### src/rtl/col_parity_pkg.sv
// Shared types and constants for the column-parity sequencer.
// Pulled in by the controller and page counter via import col_parity_pkg::*.
package col_parity_pkg;

    typedef enum logic [2:0] {
        IDLE,
        LOAD,
        CALC,
        STORE,
        DONE,
        FIN
    } state_t;

    localparam int PAGE_W        = 25;
    localparam int DEF_NUM_PAGES = 64;

endpackage

### src/rtl/col_parity_seq_ctrl_if.sv
// Handshake and strobe bundle between host, controller and datapath.
// The stall signal exists only when COLPAR_STALL_EN is defined.
interface col_parity_seq_ctrl_if #(
    parameter int IDX_W = 6
);
    logic             start;
    logic             ready;
    logic             done;
    logic [IDX_W-1:0] page_index;
    logic             clr_dp;
    logic             ld_in;
    logic             calc_en;
    logic             ld_out;
`ifdef COLPAR_STALL_EN
    logic             stall;

    modport master (output start, stall,
                    input  ready, done, page_index, clr_dp, ld_in, calc_en, ld_out);
    modport slave  (input  start, stall,
                    output ready, done, page_index, clr_dp, ld_in, calc_en, ld_out);
`else
    modport master (output start,
                    input  ready, done, page_index, clr_dp, ld_in, calc_en, ld_out);
    modport slave  (input  start,
                    output ready, done, page_index, clr_dp, ld_in, calc_en, ld_out);
`endif
endinterface

### src/rtl/col_parity_page_cnt.sv
// Page address counter: synchronous clear, increment, and terminal flag
// asserted when the last page of a run is addressed.
module col_parity_page_cnt
    import col_parity_pkg::*;
#(
    parameter int NUM_PAGES = DEF_NUM_PAGES,
    parameter int IDX_W     = 6
) (
    input  logic             clk,
    input  logic             clr,
    input  logic             inc,
    output logic [IDX_W-1:0] idx,
    output logic             last
);

    always_ff @(posedge clk) begin
        if (clr) begin
            idx <= '0;
        end else if (inc) begin
            idx <= idx + 1'b1;
        end
    end

    assign last = (idx == IDX_W'(NUM_PAGES - 1));

endmodule

### src/rtl/col_parity_seq_ctrl.sv
// Sequencer for the column-parity datapath: LOAD/CALC/STORE/DONE per page over a run.
// Optional COLPAR_STALL_EN adds a stall input that freezes the run in its active states.
module col_parity_seq_ctrl
    import col_parity_pkg::*;
#(
    parameter int NUM_PAGES   = DEF_NUM_PAGES,
    parameter int IDX_W       = 6,
    parameter int CALC_CYCLES = 1,
    parameter int CNT_W       = 4
) (
    input  logic                 clk,
    input  logic                 reset,
    col_parity_seq_ctrl_if.slave bus
);

    localparam logic [CNT_W-1:0] CALC_LAST = CNT_W'(CALC_CYCLES - 1);

    state_t           state;
    logic [CNT_W-1:0] cnt;
    logic             ready_q;
    logic             ld_in_q;
    logic             calc_q;
    logic             ld_out_q;
    logic             done_q;
    logic             hold;
    logic             last;
    logic             pg_clr;
    logic             pg_inc;
    logic [IDX_W-1:0] idx;

`ifdef COLPAR_STALL_EN
    assign hold = bus.stall && (state inside {LOAD, CALC, STORE, DONE});
`else
    assign hold = 1'b0;
`endif

    assign pg_clr = reset || (state == FIN && !bus.start);
    assign pg_inc = !reset && !hold && state == DONE && !last;

    col_parity_page_cnt #(
        .NUM_PAGES (NUM_PAGES),
        .IDX_W     (IDX_W)
    ) u_page_cnt (
        .clk  (clk),
        .clr  (pg_clr),
        .inc  (pg_inc),
        .idx  (idx),
        .last (last)
    );

    // Strobe registers are loaded with the value for the state being entered
    always_ff @(posedge clk) begin
        if (reset) begin
            state    <= IDLE;
            cnt      <= '0;
            ready_q  <= 1'b1;
            ld_in_q  <= 1'b0;
            calc_q   <= 1'b0;
            ld_out_q <= 1'b0;
            done_q   <= 1'b0;
        end else if (!hold) begin
            case (state)
                IDLE: begin
                    if (bus.start) begin
                        state   <= LOAD;
                        ready_q <= 1'b0;
                        ld_in_q <= 1'b1;
                    end
                end
                LOAD: begin
                    state   <= CALC;
                    cnt     <= '0;
                    ld_in_q <= 1'b0;
                    calc_q  <= 1'b1;
                end
                CALC: begin
                    if (cnt == CALC_LAST) begin
                        state    <= STORE;
                        calc_q   <= 1'b0;
                        ld_out_q <= 1'b1;
                    end else begin
                        cnt <= cnt + 1'b1;
                    end
                end
                STORE: begin
                    state    <= DONE;
                    ld_out_q <= 1'b0;
                    done_q   <= 1'b1;
                end
                DONE: begin
                    done_q <= 1'b0;
                    if (last) begin
                        state <= FIN;
                    end else begin
                        state   <= LOAD;
                        ld_in_q <= 1'b1;
                    end
                end
                FIN: begin
                    if (!bus.start) begin
                        state   <= IDLE;
                        ready_q <= 1'b1;
                    end
                end
                default: begin
                    state   <= IDLE;
                    ready_q <= 1'b1;
                end
            endcase
        end
    end

    // clr_dp is the only strobe taken straight from start: it marks the IDLE->LOAD edge itself
    assign bus.ready      = ready_q || reset;
    assign bus.clr_dp     = ready_q && bus.start && !reset;
    assign bus.ld_in      = ld_in_q && !hold && !reset;
    assign bus.calc_en    = calc_q && !hold && !reset;
    assign bus.ld_out     = ld_out_q && !hold && !reset;
    assign bus.done       = done_q && !reset;
    assign bus.page_index = reset ? '0 : idx;

endmodule
### src/flat_wrapper.sv
// flat-port wrapper written by rule: the top's interface ports become plain ports
module col_parity_seq_ctrl_flat import col_parity_pkg::*;
#(
    parameter int NUM_PAGES   = DEF_NUM_PAGES,
    parameter int IDX_W       = 6,
    parameter int CALC_CYCLES = 1,
    parameter int CNT_W       = 4
)
  (clk, reset, bus_start, bus_ready, bus_done, bus_page_index, bus_clr_dp, bus_ld_in, bus_calc_en, bus_ld_out);
  col_parity_seq_ctrl_if #(.IDX_W(IDX_W)) bus_i ();
  input  logic clk;
  input  logic reset;
  input wire logic [$bits(bus_i.start)-1:0] bus_start;
  output wire logic [$bits(bus_i.ready)-1:0] bus_ready;
  output wire logic [$bits(bus_i.done)-1:0] bus_done;
  output wire logic [$bits(bus_i.page_index)-1:0] bus_page_index;
  output wire logic [$bits(bus_i.clr_dp)-1:0] bus_clr_dp;
  output wire logic [$bits(bus_i.ld_in)-1:0] bus_ld_in;
  output wire logic [$bits(bus_i.calc_en)-1:0] bus_calc_en;
  output wire logic [$bits(bus_i.ld_out)-1:0] bus_ld_out;
  assign bus_i.start = bus_start;
  assign bus_ready = bus_i.ready;
  assign bus_done = bus_i.done;
  assign bus_page_index = bus_i.page_index;
  assign bus_clr_dp = bus_i.clr_dp;
  assign bus_ld_in = bus_i.ld_in;
  assign bus_calc_en = bus_i.calc_en;
  assign bus_ld_out = bus_i.ld_out;
  col_parity_seq_ctrl #(.NUM_PAGES(NUM_PAGES), .IDX_W(IDX_W), .CALC_CYCLES(CALC_CYCLES), .CNT_W(CNT_W)) u_core (.clk(clk), .reset(reset), .bus(bus_i));
endmodule
### config.mk
export PLATFORM = ihp-sg13g2
export DESIGN_NAME = col_parity_seq_ctrl_flat
export DESIGN_NICKNAME = d
export VERILOG_FILES = /design/src/rtl/col_parity_pkg.sv /design/src/rtl/col_parity_seq_ctrl_if.sv /design/src/rtl/col_parity_page_cnt.sv /design/src/rtl/col_parity_seq_ctrl.sv /design/src/flat_wrapper.sv
export SDC_FILE = /design/constraint.sdc
export NUM_CORES = 1
export LEC_CHECK = 0
export BUFFER_PORTS_ARGS = -buffer_cell sg13g2_buf_2
export CAP_MARGIN = 20
export CORE_AREA = 25 25 88 91
export CTS_BUF_LIST = sg13g2_buf_2 sg13g2_buf_4 sg13g2_buf_8
export DETAILED_ROUTE_END_ITERATION = 12
export DIE_AREA = 0 0 113 116
export PLACE_DENSITY = 0.76
export SLEW_MARGIN = 30
export SYNTH_ARGS = -nofsm -noshare
export SYNTH_HDL_FRONTEND = slang
export SYNTH_SLANG_ARGS = --single-unit
### constraint.sdc
create_clock -name clk -period 0.9 [get_ports clk]
set_input_delay 0.045 -clock clk [delete_from_list [all_inputs] [get_ports clk]]
set_output_delay 0.045 -clock clk [all_outputs]
set_load 0.05 [all_outputs]
After elaboration in Yosys (flattened, before gate mapping)
Cells that the tools add are included.

Add/subtract/negate cells: 2. Bitwise operators: 1. Muxes and demuxes: 19. Reductions and logical operators: 27. Eq/ne operators: 11.

Operator list (number): $pmux W3 S6 (1); $mux W3 (4); $logic_and A1 B1 Y1 (9); $reduce_and A3 Y1 (3); $ne A2 B2 Y1 const B (4); $pmux W4 S2 (1); $add A6 B1 Y6 const B (1); $eq A3 B2 Y1 const B (2); $eq A3 B3 Y1 const B (2); $eq A6 B6 Y1 const B (1); $mux W1 (6); $mux W6 (1); $pmux W1 S2 (3); $pmux W1 S3 (2); $reduce_and A2 Y1 (3); $reduce_bool A2 Y1 (3); $add A4 B1 Y4 const B (1); $logic_not A4 Y1 (1); $mux W4 (1); $reduce_or A4 Y1 (1); $eq A3 B1 Y1 const B (1); $logic_not A1 Y1 (3); $logic_not A3 Y1 (1); $reduce_bool A3 Y1 (1); other kinds (3) (4).

Input port bits: 3. Register bits: 18. Output and inout bits: 12. Logic and storage cells: 68.

Logic depth before layout (Yosys ltp)
Gate-level depths: netlist of run 1.

Depth in word-level cells: 4. Depth in mapped cells: 5. Mapped depth without buffers: 4.

Cells and area by module
A second synthesis of run 1 with hierarchy kept.

Cell total of the unflattened synthesis: 135. Area total of the unflattened synthesis: 1995.6 um2.

By module, submodules not included: col_parity_seq_ctrl (instances 1, sequential area each 587.9 um2, area each 1476.7 um2, cells an instance 106); col_parity_page_cnt (instances 1, sequential area each 293.9 um2, area each 518.9 um2, cells an instance 29).

Least setup slack after synthesis of run 1
OpenSTA, ideal clock, no wires.

Path kind: register to register. From: reg u_core.cnt[0]. To: reg u_core.state[0]. Data required time: 761 ps. Setup time: 139 ps. Period minus slack after synthesis: 903 ps. Arrival: 764 ps. Slack: -3 ps. Stages on the path, launching flop included: 5. Path buffers: 0. Cells stage by stage: dfrbpq_1 or4_1 a21o_1 a21o_1 a221oi_1.

Cells in the longest elaborated chain, start to end: 3.

RTL lines: from (decl) (line col_parity_seq_ctrl.sv:19) `logic [CNT_W-1:0] cnt;`; from (signal assigned) (line col_parity_seq_ctrl.sv:82) `cnt <= cnt + 1'b1;`; $logic_not A4 Y1 (line col_parity_seq_ctrl.sv:77) `if (cnt == CALC_LAST) begin`; $ne A2 B1 Y1 (no source line); $reduce_and A3 Y1 (no source line); to (signal assigned) (line col_parity_seq_ctrl.sv:78) `state <= STORE;`; to (signal assigned) (line col_parity_seq_ctrl.sv:86) `state <= DONE;`; to (signal assigned) (line col_parity_seq_ctrl.sv:93) `state <= FIN;`; to (decl) (line col_parity_seq_ctrl.sv:18) `state_t state;`.

Every way passes these cells. A chain may end at the register's enable or synchronous reset.

Worst setup path after layout of run 1
From: reg u_core.u_page_cnt.idx[2]. To: reg u_core.u_page_cnt.idx[2].

Cells in the longest elaborated chain, start to end: 3. Elaborated cells on any way between the ends: 4. Classes of those cells: add/sub (1); eq/ne (1); reduce/logical (2).

RTL lines: from (decl) (line col_parity_page_cnt.sv:12) `output logic [IDX_W-1:0] idx,`; from (signal assigned) (line col_parity_page_cnt.sv:20) `idx <= idx + 1'b1;`; parallel branches: the longest is 3 deep, another holds $add A6 B1 Y6.

Parallel ways; which one is timed is not known.

==> results.yml, run 1 <==
finish:
  final_common_cell: "buf_1"
  fin_nets: 206
  utilization_pct: 64.9
  num-fill-cells: 220
  final_cell_mix: "buf_1 (29), buf_2 (24), tiehi (18), nor2_1 (17), dfrbpq_1 (12)"
  syn2layout_area_growth_pct: 30.6
  drive_above_1_share_pct: 21.7
  diodes: 0
sta:
  fin_crit_sh_pct: 102
  tightest_slew_ps: 188
  final.setup.tns_ps: -78.9
  period_needed_ps: 920
  slew_headroom_pct: 92.5
  rsz0062_at_grt: "yes"
  fin_skew_ps: 14.3
  fmax_ghz: 1.09
  hold_violations: 0
  worst_slack_ps: -20.5
  finalMaxSlewViolations: 0
  finalSetupViolCount: 6
  drv_fanout: 0
  holdWs_ps: 75.0
critical_path:
  crit_start: "u_core.u_page_cnt.idx[2]"
  crit_fanout: 5
  crit-reg2reg-launch: "u_core.u_page_cnt.idx[2]"
  arrival_ps: 1010
  path_class: "reg2reg"
  r2r-end: "u_core.u_page_cnt.idx[2]"
  reg2reg_slack_ps: -20
  worstSetupStartpointType: "flop"
  worstPathRequired_ps: 990
  r2r_cells: 5
  setup.worst_path.end_class: "flop"
global_route:
  grt_pass1_vias: 1105
  overflow: 0
  grt_pass1_wl_um: 6620
  antenna_found_initial: 0
  grt_max_degree: 9
  grt.total_usage_pct: 4.61
route:
  wl_metal2_um: 2240
  drc: 0
  antenna_left: 0
  routed_wl_um: 4150
  dr_wl_metal4_um: 272
  wl_metal3_um: 1640
  initialDrtViolationCount: 79
  vias: 1171
  viasPerCell: 5.77
  wl_per_cell_um: 20.4
  firstDrtPassIters: 4
outcome:
  violations: "setup timing"
  status: "finished with violations"
worst_hold_path:
  min_delay_path_depth: 3
  hold_path_class: "in2reg"
  min_to: "u_core.state[0]"
  hold_start: "bus_start"
clocking:
  numClockSinks: 18
  insertion_delay_ps: 210
  cts_buffer_depth: 2
  cts_made_buffers: 5
  htree_levels: 2
  clk_pin_slew_ps: 70
  tritoncts: "done"
  cts_root_buffer: "buf_2"
power:
  intPower_uw: 1490
  switching_share_pct: 24.8
  p_leak_uw: 0.0980
  p_switching_uw: 492
  power_density_nw_per_um2: 762
  clkPwrFrac_pct: 15.8
  combPwrFrac_pct: 23.3
  irDropWorstVdd_v: 0.00666
  seqPwrFrac_pct: 60.9
logic_synthesis:
  synth_warnings: 1
  synth_seq_cells: 18
  yosysSeqAreaShare_pct: 44.3
  netlist_instances: 134
  synth.distinct_cells: 30
  synth_area_per_cell_um2: 14.9
  syn-cell-area_um2: 1990
die:
  die_x_um: 113
  die_area_um2: 13100
  io_pins: 15
  tap_cells: 0
  die_y_um: 116
  core_um2: 4010
  rows: 17
  initial_core_util_pct: 49.7
job:
  max-cap-violations: 0
placed_design:
  io_buffer_count: 14
  gp_congestion: 0.490
  hpwl_um: 3080
[cell usage after synthesis, drive strengths merged]
library cell | instances | area share (%)
buf | 7 | 3.8
or4 | 1 | 0.73
nor4 | 3 | 1.6
nor2b | 8 | 3.6
a21o | 4 | 2.6
nand2b | 7 | 3.5
nand2 | 6 | 2.2
xnor2 | 1 | 0.73
a21oi | 11 | 5.0
dfrbpq | 18 | 44
inv | 8 | 2.2
nand3b | 3 | 1.9
o21ai | 9 | 4.1
nor3 | 4 | 2.2
nor2 | 18 | 6.7
a221oi | 5 | 3.6
nand4 | 3 | 1.6
or2 | 5 | 2.3
nand3 | 5 | 2.3
and3 | 2 | 1.3
tiehi | 1 | 0.36
and2 | 1 | 0.46
a22oi | 2 | 1.1
mux2 | 2 | 1.8
[worst max-delay path, stage by stage (launching register included)]
cell and delay (ps):
dfrbpq_2 200, nand4_1 140, buf_4 120, or2_1 120, nand4_1 70, mux2_1 160
[cell families after synthesis]
family | share of synthesized area, %
AOI/OAI and AO/OA | 16.4
other | 0.364
muxes | 1.82
and+or+nand+nor | 30.4
DFF | 44.3
buffers and inverters | 6.01
xor gates and xnor gates | 0.729
[state kept, by name (all words and copies together) (netlist names)]
name,count
u_core.calc_q,1
u_core.cnt,4
u_core.done_q,1
u_core.ld_in_q,1
u_core.ld_out_q,1
u_core.ready_q,1
u_core.state,3
u_core.u_page_cnt.idx,6
[repair_timing]
action                                  in CTS  in global routing
endpoints found under the setup margin      10                 18
hold buffers                                 0                  0
pin swaps                                    5                  9
setup buffers                                3                  8
gates resized for setup                      5                 15
[through the flow]
| stage | setup WS [ps] | cell area (µm²) | power [µW] | cells |
|---|---|---|---|---|
| CTS | -16.2 | 2490 | 1930 | 195 |
| finish | -20.5 | 2600 | 1980 | 203 |
| floorplan | 10.1 | 2120 | 1510 | 151 |
| global placement | -35.3 | 2380 | 1600 | 185 |
| global route | -82.6 | 2600 | 2080 | 203 |
| detailed placement | -30.0 | 2380 | 1620 | 185 |
[routing by layer]
layer / track usage [%] / vias to the layer above / part of all wire, %
Metal5: 0 / - / 0
Metal4: 0 / 0 / 6.6
Metal3: 6.77 / 56 / 40
Metal2: 12.2 / 518 / 54
Metal1: - / 597 / -
[power groups by stage]
stage                     Clock (µW)  Sequential (µW)  Combinational [µW]
after detailed placement           0             1220                 396
after CTS                        319             1210                 404
after floorplan                    0             1200                 308
after global placement             0             1220                 388
after global routing             360             1210                 512
final                            313             1210                 462
[layout make-up]
cell class                      instances  area (µm²)  share of cell area (%)
Clock inverter                          2        10.9                   0.418
Inverter                                8        43.5                    1.67
Sequential cell                        18         893                    34.3
Tie cell                               18         131                    5.02
Multi-Input combinational cell        100        1030                    39.5
Timing Repair Buffer                   52         450                    17.3
Clock buffer                            5        45.4                    1.74
[worst max-delay path by stage]
stage                                    end  cells after the start  slack [ps]
floorplan           u_core.u_page_cnt.idx[2]                      4          10
global placement             u_core.state[0]                      4         -40
detailed placement           u_core.state[0]                      4         -30
CTS                 u_core.u_page_cnt.idx[2]                      5         -20
global route        u_core.u_page_cnt.idx[1]                      5         -80
finish              u_core.u_page_cnt.idx[2]                      5         -20
(Power assumes the default switching activity.)
==> run 2, diff against run 1 <==
PLACE_DENSITY = 0.73   (was 0.76)
clock period = 1 ns   (was 0.9 ns; I/O delays follow)
==> run 2 against run 1 <==
Net effect: the flow now finishes without violations; total power decreased by 15%; routed wire length fell by 11%; cell count down 8.4%; fmax fell by 4.7%; clock power shrank 16%.
==> results.yml, run 2 (same netlist as run 1, synthesis figures left out) <==
sta:
  hold_violations: 0
  final.setup.tns_ps: 0
  finalMaxSlewViolations: 0
  fin_crit_sh_pct: 96.5
  drv_fanout: 0
  slew_headroom_pct: 92.0
  fmax_ghz: 1.04
  finalSetupViolCount: 0
  period_needed_ps: 965
  rsz0062_at_grt: "no"
  tightest_slew_ps: 200
  fin_skew_ps: 5.98
clocking:
  cts_hold_buf: 0
  cts_root_buffer: "buf_2"
  cts_buffer_depth: 2
  insertion_delay_ps: 190
  cts_made_buffers: 5
  numClockSinks: 18
  tritoncts: "done"
  clk_pin_slew_ps: 60
  htree_levels: 2
route:
  initialDrtViolationCount: 74
  vias: 1037
  viasPerCell: 5.58
  routed_wl_um: 3680
  wl_metal3_um: 1520
  antenna_left: 0
  wl_per_cell_um: 19.8
  wl_metal2_um: 2040
  drc: 0
  dr_wl_metal4_um: 126
  firstDrtPassIters: 4
finish:
  diodes: 0
  final_common_cell: "buf_2"
  final_design_area_no_fill_um2: 2400
  utilization_pct: 59.9
  final_cell_mix: "buf_2 (22), buf_1 (18), tiehi (18), nor2_1 (17), dfrbpq_1 (17)"
  syn2layout_area_growth_pct: 20.6
  top_register: "u_core.u_page_cnt.idx"
  drive_above_1_share_pct: 15.6
  reg.largest.list: "u_core.u_page_cnt.idx: 6 flops, u_core.cnt: 4 flops, u_core.state: 3 flops"
  layout.cells.non_filler: 186
  num-fill-cells: 239
  largest_reg_flops: 6
  fin_nets: 189
power:
  total_power_uw: 1690
  irDropWorstVdd_v: 0.00344
  intPower_uw: 1290
  combPwrFrac_pct: 20.6
  p_leak_uw: 0.107
  switching_share_pct: 23.6
  seqPwrFrac_pct: 63.9
  p_switching_uw: 400
  clkPwrFrac_pct: 15.5
  power_density_nw_per_um2: 705
global_route:
  overflow: 0
  antenna_found_initial: 0
  grt_pass1_vias: 1013
  grt_max_degree: 9
  grt.total_usage_pct: 4.15
  grt_pass1_wl_um: 6020
placed_design:
  postPlaceCellArea_um2: 2300
  dp.cells: 176
  io_buffer_count: 14
  gp_congestion: 0.486
  hpwl_um: 2860
critical_path:
  setup.worst_path.end_class: "flop"
  arrival_ps: 1040
  path_class: "reg2reg"
  crit_fanout: 8
  worstPathRequired_ps: 1070
  crit_chain: "buf_1 -> nor3_2 -> nand4_1 -> mux2_1"
  slowest_delay_ps: 250
  slowest_stage: "dfrbpq_1"
  worstSetupStartpointType: "flop"
worst_hold_path:
  hold_path_class: "in2reg"
die:
  die_x_um: 113
  core_um2: 4010
  die_area_um2: 13100
  rows: 17
  initial_core_util_pct: 49.7
  tap_cells: 0
  die_y_um: 116
  io_pins: 15
outcome:
  status: "complete, no violations"
job:
  max-cap-violations: 0
run 2: cell count changes in the layout (fill, tap and decap cells not counted), sizes merged:
cell and change:
buf -17
run 2: stage by stage:
stage / worst slack, ps / hold WS, ps
after CTS: 5.23 / 76.4
after global placement: 56.3 / 288
after floorplan: 96.7 / 162
final: 34.6 / 92.2
after global routing: 2.79 / 77.8
after detailed placement: 33.7 / 295
run 2: final timing paths:
path | from | to | slack (ps) | cells after the start
setup / recovery | u_core.state[0] | u_core.u_page_cnt.idx[2] | 30 | 4
hold / removal | bus_start | u_core.state[0] | 90 | 3
hold reg to reg | u_core.ld_out_q | u_core.ld_out_q | 330 | 2
setup reg to reg | u_core.state[0] | u_core.u_page_cnt.idx[2] | 30 | 4
run 2: layout make-up:
cell class	count	area, µm²	share of cell area [%]
Clock inverter	2	10.9	0.453
Sequential cell	18	884	36.8
Tie cell	18	131	5.44
Timing Repair Buffer	35	285	11.9
Multi-Input combinational cell	100	1000	41.8
Clock buffer	5	45.4	1.89
Inverter	8	43.5	1.81
run 2: timing repair:
| action | CTS | global route |
|---|---|---|
| setup endpoints to repair | 0 | 10 |
| hold endpoints to repair | 0 | 0 |
| gates resized for setup | 0 | 6 |
| setup buffers | 0 | 3 |
run 2: layer usage:
layer / global-route usage [%] / up-vias / share of wire, %
Metal4: 0.211 / 0 / 3.4
Metal5: 0 / - / 0
Metal3: 6.08 / 23 / 41
Metal1: - / 566 / -
Metal2: 10.8 / 448 / 55
run 2: worst max-delay path: cells and delay by family, from the launching register on:
| family | cells | cell delay (ps) |
|---|---|---|
| and+or+nand+nor | 2 | 300 |
| muxes | 1 | 160 |
| DFF | 1 | 250 |
| buffers and inverters | 1 | 140 |
run 2: power groups by stage:
stage | Clock [µW] | Combinational, µW | Sequential [µW]
2_1_floorplan | 0 | 277 | 1080
3_3_place_gp | 0 | 323 | 1090
3_5_place_dp | 0 | 333 | 1100
4_1_cts | 279 | 335 | 1080
5_1_grt | 315 | 383 | 1090
6_report | 262 | 349 | 1080
==> run 3, diff against run 2 <==
ABC_AREA = 1   (was unset)
PLACE_DENSITY = 0.71   (was 0.73)
==> run 3 against run 2 <==
Net effect: final area is 3.6% lower; utilization down 2.2 points; first-iteration DRC count is 16% lower; clock skew fell by 2.0 ps; sequential share of layout area grew 1.6 points; critical path depth grew 2; global-route usage hardly changed; synthesized cell count grew 8.2%; routed wire length down 2.0%; sequential power barely moved; combinational power shrank 38%; largest cell class unchanged; highest routed layer unchanged.
==> results.yml, run 3 <==
finish:
  utilization_pct: 57.7
  reg.largest.list: "u_core.u_page_cnt.idx: 6 flops, u_core.cnt: 4 flops, u_core.state: 3 flops"
  num-fill-cells: 244
  fin_nets: 194
  syn2layout_area_growth_pct: 19.1
  drive_above_1_share_pct: 20.4
  final_cell_mix: "nor2_1 (22), nand2_1 (22), inv_1 (20), buf_2 (20), tiehi (18)"
  top_register: "u_core.u_page_cnt.idx"
  diodes: 0
  layout.cells.non_filler: 191
  largest_reg_flops: 6
clocking:
  insertion_delay_ps: 200
  clk_pin_slew_ps: 60
  cts_buffer_depth: 2
  tritoncts: "done"
  htree_levels: 2
  cts_root_buffer: "buf_2"
  cts_made_buffers: 5
  cts_hold_buf: 0
  numClockSinks: 18
route:
  wl_metal2_um: 2030
  antenna_left: 0
  wl_per_cell_um: 18.9
  routed_wl_um: 3610
  firstDrtPassIters: 4
  wl_metal3_um: 1470
  dr_wl_metal4_um: 111
  vias: 1000
  initialDrtViolationCount: 62
  drc: 0
  viasPerCell: 5.24
outcome:
  status: "complete, no violations"
die:
  initial_core_util_pct: 48.5
  tap_cells: 0
  die_area_um2: 13100
  die_x_um: 113
  io_pins: 15
  rows: 17
  die_y_um: 116
  core_um2: 4010
global_route:
  groute.layer.metal2.usage_pct: 10.9
  grt_use_metal3_pct: 6.10
  grt_busiest_layer: "Metal2"
  use_metal4_pct: 0.141
  grt_max_degree: 9
  grt.total_usage_pct: 4.16
  grt_pass1_wl_um: 5830
  overflow: 0
  grt_pass1_vias: 960
  antenna_found_initial: 0
power:
  combPwrFrac_pct: 14.2
  p_switching_uw: 333
  total_power_uw: 1540
  irDropWorstVdd_v: 0.00700
  clkPwrFrac_pct: 17.9
  p_leak_uw: 0.111
  seqPwrFrac_pct: 68.0
  switching_share_pct: 21.7
  power_density_nw_per_um2: 665
  intPower_uw: 1210
sta:
  drv_fanout: 0
  worst_slack_ps: 60.2
  period_needed_ps: 940
  fin_crit_sh_pct: 94.0
  finalSetupViolCount: 0
  finalMaxSlewViolations: 0
  fin_skew_ps: 4.01
  slew_headroom_pct: 93.0
  tightest_slew_ps: 174
  hold_violations: 0
  final.setup.tns_ps: 0
  fmax_ghz: 1.06
critical_path:
  path_class: "reg2reg"
  slowest_stage: "dfrbpq_1"
  worst_path_most_repeated_cell: "nor2_2"
  setup.worst_path.end_class: "flop"
  slowest_delay_ps: 220
  worstPathRequired_ps: 1070
  arrival_ps: 1010
  crit_fanout: 6
  worstSetupStartpointType: "flop"
  crit_chain: "nor2_2 -> nand2_2 -> nor2_2 -> buf_1 -> nand3_1 -> a21oi_1"
worst_hold_path:
  hold_path_class: "in2reg"
logic_synthesis:
  yosys-top-cells-area: "dfrbpq_1 (45%), nand2_1 (8.6%), nor2_1 (8.6%), nand3_1 (6.5%), a21oi_1 (5.6%)"
  synth_seq_cells: 18
  yosysTopAreaCellShare_pct: 45.4
  netlist_instances: 145
  synth_common_cells: "nand2_1 (23), nor2_1 (23), dfrbpq_1 (18), inv_1 (18), nand3_1 (14)"
  synth_warnings: 1
  syn-cell-area_um2: 1940
  synth.distinct_cells: 22
  yosysSeqAreaShare_pct: 45.4
  synth_area_per_cell_um2: 13.4
  ys.flop_type: "dfrbpq_1"
  yosys.area.top_type: "dfrbpq_1"
placed_design:
  place_ws_ps: 66.7
  hpwl_um: 2810
  io_buffer_count: 14
  gp_congestion: 0.494
  dp.cells: 180
job:
  max-cap-violations: 0
-- run 3: changes by cell type in the layout (fill, tap and decap cells not counted), sizes merged, moves of 3 or more --
| cell | previous run | this run |
|---|---|---|
| inv | 10 | 22 |
| or2 | 5 | 0 |
| nand2 | 6 | 28 |
| buf | 40 | 31 |
| nand2b | 7 | 2 |
| a221oi | 5 | 0 |
| a21o | 4 | 0 |
| nor4 | 3 | 0 |
| nor2 | 18 | 26 |
| nor3 | 4 | 7 |
| nand3 | 5 | 14 |
| o21ai | 9 | 2 |
-- run 3: per-stage QoR --
step / hold slack, ps / area, µm²
after floorplan: 235 / 2070
after global placement: 282 / 2210
after CTS: 113 / 2260
final: 142 / 2320
after global routing: 117 / 2320
after detailed placement: 291 / 2210
-- run 3: cell families (layout without fill, tap and decap cells) --
kind of cell / Yosys count / after routing / share of synthesized area [%]
compound gates: 14 / 14 / 6.54
xor+xnor: 3 / 3 / 2.24
buf+inv: 24 / 53 / 8.31
flops: 18 / 18 / 45.4
other cells: 1 / 18 / 0.373
simple gates: 85 / 85 / 37.2
-- run 3: layout make-up --
cell class,count,area (µm²),share of cell area (%)
Timing Repair Buffer,26,216,9.33
Inverter,20,116,5.02
Sequential cell,18,889,38.4
Clock inverter,2,10.9,0.470
Clock buffer,5,45.4,1.96
Multi-Input combinational cell,102,907,39.2
Tie cell,18,131,5.64
-- run 3: final timing paths --
path	from	endpoint	slack, ps	depth (start not counted)
worst max-delay path	u_core.state[1]	u_core.u_page_cnt.idx[1]	60	6
worst min-delay path	reset	u_core.u_page_cnt.idx[0]	140	4
worst max register to register	u_core.state[1]	u_core.u_page_cnt.idx[1]	60	6
worst min register to register	u_core.ld_in_q	u_core.ld_in_q	300	2
-- run 3: what timing repair did --
| action | CTS | global route |
|---|---|---|
| hold endpoints to repair | 0 | 0 |
| resized for setup | 0 | 8 |
| setup buffers | 0 | 4 |
| endpoints found under the setup margin | 0 | 10 |
-- run 3: routing by layer --
metal | up-vias | share of wire (%)
Metal5 | - | 0
Metal4 | 0 | 3.1
Metal3 | 22 | 41
Metal2 | 438 | 56
Metal1 | 540 | -
-- run 3: critical path, delay by kind of cell, from the launching register on --
family | cells | cell delay [ps]
flops | 1 | 220
buf+inv | 1 | 100
simple gates | 4 | 400
compound gates | 1 | 90
-- run 3: power groups by stage --
stage | registers [µW] | logic (µW) | clock network [µW]
floorplan | 1050 | 164 | 0
global placement | 1060 | 204 | 0
detailed placement | 1060 | 210 | 0
CTS | 1040 | 210 | 289
global route | 1050 | 243 | 329
finish | 1050 | 218 | 275
